## config.mk

```make
export PLATFORM = ihp-sg13g2
export DESIGN_NAME = uart_tx_arbiter
export DESIGN_NICKNAME = d
export VERILOG_FILES = /design/src/rtl/uart_tx_arbiter.sv
export SDC_FILE = /design/constraint.sdc
export NUM_CORES = 1
export LEC_CHECK = 0
export BUFFER_PORTS_ARGS = -buffer_cell sg13g2_buf_2
export CORE_MARGIN = 20
export CORE_UTILIZATION = 53
export DETAILED_ROUTE_END_ITERATION = 7
export PLACE_DENSITY = 0.92
export SYNTH_ARGS = -nofsm -noshare
export SYNTH_HDL_FRONTEND = slang
export SYNTH_SLANG_ARGS = --single-unit
```

## constraint.sdc

```tcl
create_clock -name clk -period 1.2 [get_ports clk]
set_input_delay 0.06 -clock clk [delete_from_list [all_inputs] [get_ports clk]]
set_output_delay 0.06 -clock clk [all_outputs]
set_load 0.1 [all_outputs]
```

## src/rtl/uart_tx_arbiter.sv

```systemverilog
// Packet-locked round-robin arbiter sharing one UART TX write port
// between two byte-stream requesters, with a mid-packet stall watchdog.
module uart_tx_arbiter #(
    parameter int DATA_WIDTH = 8,
    parameter int TIMEOUT    = 1023
) (
    input  logic                  clk,
    input  logic                  reset,
    input  logic                  req0_valid,
    input  logic [DATA_WIDTH-1:0] req0_data,
    input  logic                  req0_last,
    output logic                  req0_ready,
    input  logic                  req1_valid,
    input  logic [DATA_WIDTH-1:0] req1_data,
    input  logic                  req1_last,
    output logic                  req1_ready,
    input  logic                  tx_full,
    output logic                  wr_uart,
    output logic [DATA_WIDTH-1:0] w_data,
    output logic [1:0]            owner,
    output logic                  abort
);

    typedef enum logic [1:0] {
        IDLE   = 2'b00,
        GRANT0 = 2'b01,
        GRANT1 = 2'b10
    } state_t;

    localparam logic [15:0] TIMEOUT_LAST = 16'(TIMEOUT - 1);

    state_t          state;
    state_t          state_next;
    logic            last_owner;
    logic            last_owner_next;
    logic [15:0]     idle_cnt;
    logic [15:0]     idle_cnt_next;
    logic            abort_next;

    logic                  sel;
    logic                  g_valid;
    logic                  g_last;
    logic [DATA_WIDTH-1:0] g_data;

    // Only the granted requester's inputs are ever looked at.
    assign sel     = (state == GRANT1);
    assign g_valid = sel ? req1_valid : req0_valid;
    assign g_last  = sel ? req1_last  : req0_last;
    assign g_data  = sel ? req1_data  : req0_data;
    assign owner   = 2'(state);

    always_ff @(posedge clk or posedge reset) begin
        if (reset) begin
            state      <= IDLE;
            last_owner <= 1'b1;
            idle_cnt   <= '0;
            abort      <= 1'b0;
        end else begin
            state      <= state_next;
            last_owner <= last_owner_next;
            idle_cnt   <= idle_cnt_next;
            abort      <= abort_next;
        end
    end

    always_comb begin
        state_next      = state;
        last_owner_next = last_owner;
        idle_cnt_next   = idle_cnt;
        abort_next      = 1'b0;
        wr_uart         = 1'b0;
        w_data          = '0;
        req0_ready      = 1'b0;
        req1_ready      = 1'b0;
        unique case (state)
            IDLE: begin
                idle_cnt_next = '0;
                if (req0_valid && (!req1_valid || last_owner)) begin
                    state_next = GRANT0;
                end else if (req1_valid) begin
                    state_next = GRANT1;
                end
            end
            GRANT0, GRANT1: begin
                if (sel) begin
                    req1_ready = ~tx_full;
                end else begin
                    req0_ready = ~tx_full;
                end
                wr_uart = g_valid & ~tx_full;
                w_data  = g_data;
                // A stalled-but-valid owner is not idle; only a silent one is.
                if (g_valid) begin
                    idle_cnt_next = '0;
                    if (!tx_full && g_last) begin
                        state_next      = IDLE;
                        last_owner_next = sel;
                    end
                end else if (idle_cnt == TIMEOUT_LAST) begin
                    state_next      = IDLE;
                    abort_next      = 1'b1;
                    last_owner_next = sel;
                    idle_cnt_next   = '0;
                end else begin
                    idle_cnt_next = idle_cnt + 16'd1;
                end
            end
            default: begin
                state_next = IDLE;
            end
        endcase
    end

endmodule

```

==> flow_summary.toml, run 1 <==
[outcome]
status = "finished clean"

[die]
core.rowCount = 16
coreArea_sq_um = 3920
dieArea_sq_um = 11100
die_w_um = 105
dieHeight_um = 105
nWellTaps = 0
start_util_pct = 57.8
io_pins = 37

[route]
vias_per_cell = 6.32
firstDrtPassIters = 4
wl_metal4_um = 340
ant_nets = 0
wire_per_inst_um = 24.6
drt_iter0_markers = 111
routed_wl_um = 5410
vias = 1390
drc_errors = 0
dr_wl_metal3_um = 2090
metal2_length_um = 2980

[global_routing]
grt_overflow = 0
grt_max_degree = 9
grt_pass1_wl_um = 8320
antenna_found_initial = 0
grt_usage_pct = 7.02
grt_pass1_vias = 1286

[clock_tree]
numCtsBuffers = 5
path_clk_slew_ps = 50
clock_sinks = 20
root_buffer = "buf_2"
clock_latency_ps = 190
cts_tree = "done"
htreeDepth = 2
clock_path_buffers = 2
hold_buffers = 0

[finish]
stdcell_count = 220
fillers = 172
ff_latch_area_sq_um = 991
multi_input_comb_area_sq_um = 1130
area_growth_pct = 28.5
final_net_count = 242
layout-drive-gt1-share_pct = 32.7
postLayoutCoreUtil_pct = 74.3
num_antenna_cells = 0

[timing]
fin_crit_sh_pct = 95.5
setup_viol = 0
period_needed_ps = 1150
hold_viol_final = 0
rsz0062_at_grt = "yes"
max_freq_mhz = 873
tightestPinTransition_ps = 293
drv_fanout = 0
finalClockSkew_ps = 11.9
whs_ps = 173
relSlewSlack_pct = 88.3
finalMaxSlewViolations = 0

[pwr]
ir_drop_uv = 7700
power_density_nw_per_um2 = 969
p_total_w = 0.00282
p_leak_nw = 83.4

[yosys]
yosysMostFrequentCell = "dfrbpq_1"
ys_seq_area_share_pct = 43.3
syn_avg_cell_area_sq_um = 14.8
yosys.area.top_type = "dfrbpq_1"
syn_area_sq_um = 2260
ys_warn_count = 1
synth_fp_nets = 176
synthCells = 153
synth_area_leaders = "dfrbpq_1 (43%), o21ai_1 (6.0%), a22oi_1 (4.8%)"
synth_ff_type = "dfrbpq_1"
yosys-top-cells-count = "dfrbpq_1 (20), inv_1 (18), o21ai_1 (15), nor2_1 (13)"
ys_types = 30
ys_ff_latch = 20
synth_top_area_share_pct = 43.3

[worst_setup_path]
cp-start-kind = "flop"
crit_chain = "buf_1, nor2b_2, nand2_2, a221oi_1, buf_16"
worst_setup_path_end_kind = "output port"
max_stage_delay_ps = 280
crit_slowest_cell = "a221oi_1"
worst-setup-path-type = "flop to output port"
required_ps = 1140
cp_max_fo = 4
worstPathArrival_ps = 1090

[placed_design]
place_inst = 201
gp_congestion = 0.562
hpwl_um = 4290
io_buffers = 36

[job]
drv_cap = 0

[hold_path]
hp-class = "input port to flop"
[timing repair]
action | CTS | global route
endpoints found under the setup margin | 12 | 18
setup buffers | 7 | 4
resized for setup | 2 | 14
pin swaps | 3 | 5
[cell type report]
cell class / instances / area share, %
multi-input cells: 108 / 38.7
inverters: 18 / 3.55
repair buffers: 66 / 21.4
clock buffers: 8 / 2.31
flip-flops and latches: 20 / 34.0
[placed cells by master, fill, tap and decap left out, drive strengths merged, types with 2 or more instances in the layout]
| cell type | instances |
|---|---|
| dfrbpq | 20 |
| nand3 | 11 |
| and2 | 3 |
| nand2 | 8 |
| nor2b | 5 |
| inv | 18 |
| xor2 | 5 |
| and4 | 2 |
| o21ai | 15 |
| nand3b | 2 |
| nand4 | 8 |
| nor3 | 2 |
| nor2 | 14 |
| buf | 74 |
| nand2b | 3 |
| a221oi | 3 |
| a22oi | 10 |
| a21oi | 12 |
[metal layers]
layer | GRT usage, % | part of all wire (%) | vias up
Metal1 | - | - | 687
Metal2 | 20.4 | 55 | 639
Metal3 | 9.06 | 39 | 64
Metal4 | 0.224 | 6.3 | 0
Metal5 | 0 | 0 | -
[kinds of logic (layout without fill, tap and decap cells)]
kind of cell	Yosys count	in the layout	share of synthesized area, %
xor+xnor	5	5	3.21
simple gates	61	61	25.3
flops	20	20	43.3
mux	1	1	0.801
buf+inv	25	92	9.06
compound gates	41	41	18.3
[per-stage QoR]
step	setup slack (ps)	cell area (sq um)	TNS, ps
3_3_place_gp	70.2	2710	0
6_report	54.5	2910	0
3_5_place_dp	-47.7	2710	-71.6
4_1_cts	4.40	2840	0
2_1_floorplan	-537	2330	-1560
5_1_grt	-20.7	2910	-20.7
[path summary, 6_finish.rpt]
path	start	to	slack, ps	cells past startpoint
hold reg to reg	owner[1]	owner[0]	300	1
setup / recovery	owner[0]	wr_uart	50	5
max in group asynchronous	reset	last_owner	720	3
min in group asynchronous	reset	idle_cnt[10]	220	2
hold / removal	req1_valid	owner[1]	170	4
setup reg to reg	idle_cnt[2]	idle_cnt[15]	70	6
[state kept, by name, indices dropped and copies added, names as in the netlist]
| register | flops |
|---|---|
| abort | 1 |
| idle_cnt | 16 |
| last_owner | 1 |
| owner | 2 |
[worst max-delay path, delay by kind of cell (launching register included)]
kind                   cells  cell delay (ps)
flip-flops                 1              200
AND/OR/NAND/NOR            2              160
AO/OA/AOI/OAI              1              280
buffers and inverters      2              260
[report_power, final]
part	internal, W	total (W)	switching [W]
clock network	0.000111	0.000249	0.000138
registers	0.000990	0.00104	0.0000521
logic	0.000443	0.00153	0.00109
total	0.00154	0.00282	0.00128
No activity file was read; power rests on OpenSTA's default activity.
==> inputs of run 2 (changes only) <==
--- a/config.mk
+++ b/config.mk
@@ -9,6 +9,7 @@
 export CORE_MARGIN = 20
 export CORE_UTILIZATION = 53
 export DETAILED_ROUTE_END_ITERATION = 7
+export MAX_ROUTING_LAYER = Metal4
 export PLACE_DENSITY = 0.92
 export SYNTH_ARGS = -nofsm -noshare
 export SYNTH_HDL_FRONTEND = slang
==> flow_summary.toml, run 2 (same netlist as run 1, synthesis figures left out) <==
[die]
start_util_pct = 57.8
dieArea_sq_um = 11100
io_pins = 37
dieHeight_um = 105
die_w_um = 105
coreArea_sq_um = 3920
nWellTaps = 0
core.rowCount = 16

[finish]
layout-drive-gt1-share_pct = 32.3
top_register = "idle_cnt"
area_growth_pct = 28.4
finalInstanceArea_sq_um = 2910
num_antenna_cells = 0
layout_commonest_cell = "buf_2"
final_net_count = 242
final_cell_mix = "buf_2 (46), buf_1 (24), inv_1 (17)"
largest_reg_flops = 16

[pwr]
p_leak_nw = 83.3
clkPwrFrac_pct = 8.8
p_switching_w = 0.00128
power_frac_seq_pct = 37.0
power_density_nw_per_um2 = 970
p_total_w = 0.00282
ir_drop_uv = 7710
swShare_pct = 45.3
intPower_w = 0.00154
power_frac_comb_pct = 54.2

[worst_setup_path]
worstPathArrival_ps = 1200
worst-setup-path-type = "flop to flop"
r2r-start = "idle_cnt[7]"
worst_setup_path_end_kind = "flop"
required_ps = 1260
r2r_end = "idle_cnt[15]"
critPathLaunch = "idle_cnt[7]"
reg2regPathDepth = 6
cp-start-kind = "flop"
ff2ff_setup_slack_ps = 50
cp_max_fo = 5

[placed_design]
hpwl_um = 4290
dpl_cell_area_sq_um = 2710
io_buffers = 36
gp_congestion = 0.702

[route]
firstDrtPassIters = 4
drt_iter0_markers = 128
vias = 1391
routed_wl_um = 5420
wire_per_inst_um = 24.6
drc_errors = 0
vias_per_cell = 6.32
ant_nets = 0

[global_routing]
grt_max_degree = 9
grt_overflow = 0
grt_pass1_wl_um = 8310
grt_usage_pct = 9.81
antenna_found_initial = 0
grt_pass1_vias = 1292

[timing]
drv_fanout = 0
hold_viol_final = 0
finalClockSkew_ps = 13.7
tightestPinTransition_ps = 293
max_freq_mhz = 873
relSlewSlack_pct = 88.3
whs_ps = 174
period_needed_ps = 1150
fin_crit_sh_pct = 95.5
finalMaxSlewViolations = 0
rsz0062_at_grt = "yes"
setup_viol = 0

[clock_tree]
htreeDepth = 2
root_buffer = "buf_2"
clock_latency_ps = 200
cts_tree = "done"
path_clk_slew_ps = 70
clock_path_buffers = 2
clock_sinks = 20
numCtsBuffers = 5

[hold_path]
hold_depth = 4
hp-class = "input port to flop"
hold_path_startpoint = "req1_valid"
hold_end = "owner[1]"

[outcome]
status = "finished clean"

[job]
drv_cap = 0
run 2: changes by cell type in the layout (fill, tap and decap cells not counted):
cell / change
dfrbpq_1: +1
dfrbpq_2: -1
run 2: what timing repair did:
action                     CTS  global route
pin swaps                    3             5
gates cloned                 0             0
gates resized for setup      2            13
setup endpoints to repair   12            18
hold buffers                 0             0
setup buffers                7             4
run 2: worst max-delay path by stage:
stage	end	slack, ps	cells past startpoint
after floorplan	wr_uart	-540	5
after global placement	idle_cnt[15]	70	5
after detailed placement	idle_cnt[15]	-50	5
after CTS	wr_uart	4	5
after global routing	wr_uart	-20	5
final	idle_cnt[15]	50	6
run 2: power by group through the flow:
stage,sequential [W],clock [W],combinational (W)
floorplan,0.00116,0,0.00107
global placement,0.00106,0,0.00136
detailed placement,0.00107,0,0.00140
CTS,0.00104,0.000252,0.00145
global route,0.00105,0.000284,0.00161
finish,0.00104,0.000249,0.00153
run 2: critical path: stages, from the launching register on:
cell and delay, ps:
dfrbpq_1 210, nand4_1 130, buf_4 110, nor3_2 160
nand4_1 150, xor2_1 140, nor2_1 100
run 2: layout make-up:
class | count | area [sq um]
Inverter | 18 | 103
Timing Repair Buffer | 66 | 622
Sequential cell | 20 | 989
Multi-Input combinational cell | 108 | 1130
Fill cell | 172 | 1010
Clock buffer | 8 | 67.1
run 2: through the flow:
stage          std cells  utilization (%)  worst slack [ps]  setup TNS (ps)
6_report             220             74.2              54.2               0
2_1_floorplan        153                -              -537           -1560
4_1_cts              216             72.4              4.40               0
5_1_grt              220             74.2             -21.0           -21.5
3_5_place_dp         201             69.0             -47.7           -71.6
3_3_place_gp         201             69.0              70.2               0
run 2: routing by layer:
| metal | wire, um | GRT usage (%) | vias up |
|---|---|---|---|
| Metal5 | 0 | - | - |
| Metal4 | 349 | 0.224 | 0 |
| Metal2 | 2970 | 20.4 | 635 |
| Metal3 | 2100 | 9.06 | 71 |
| Metal1 | - | - | 685 |
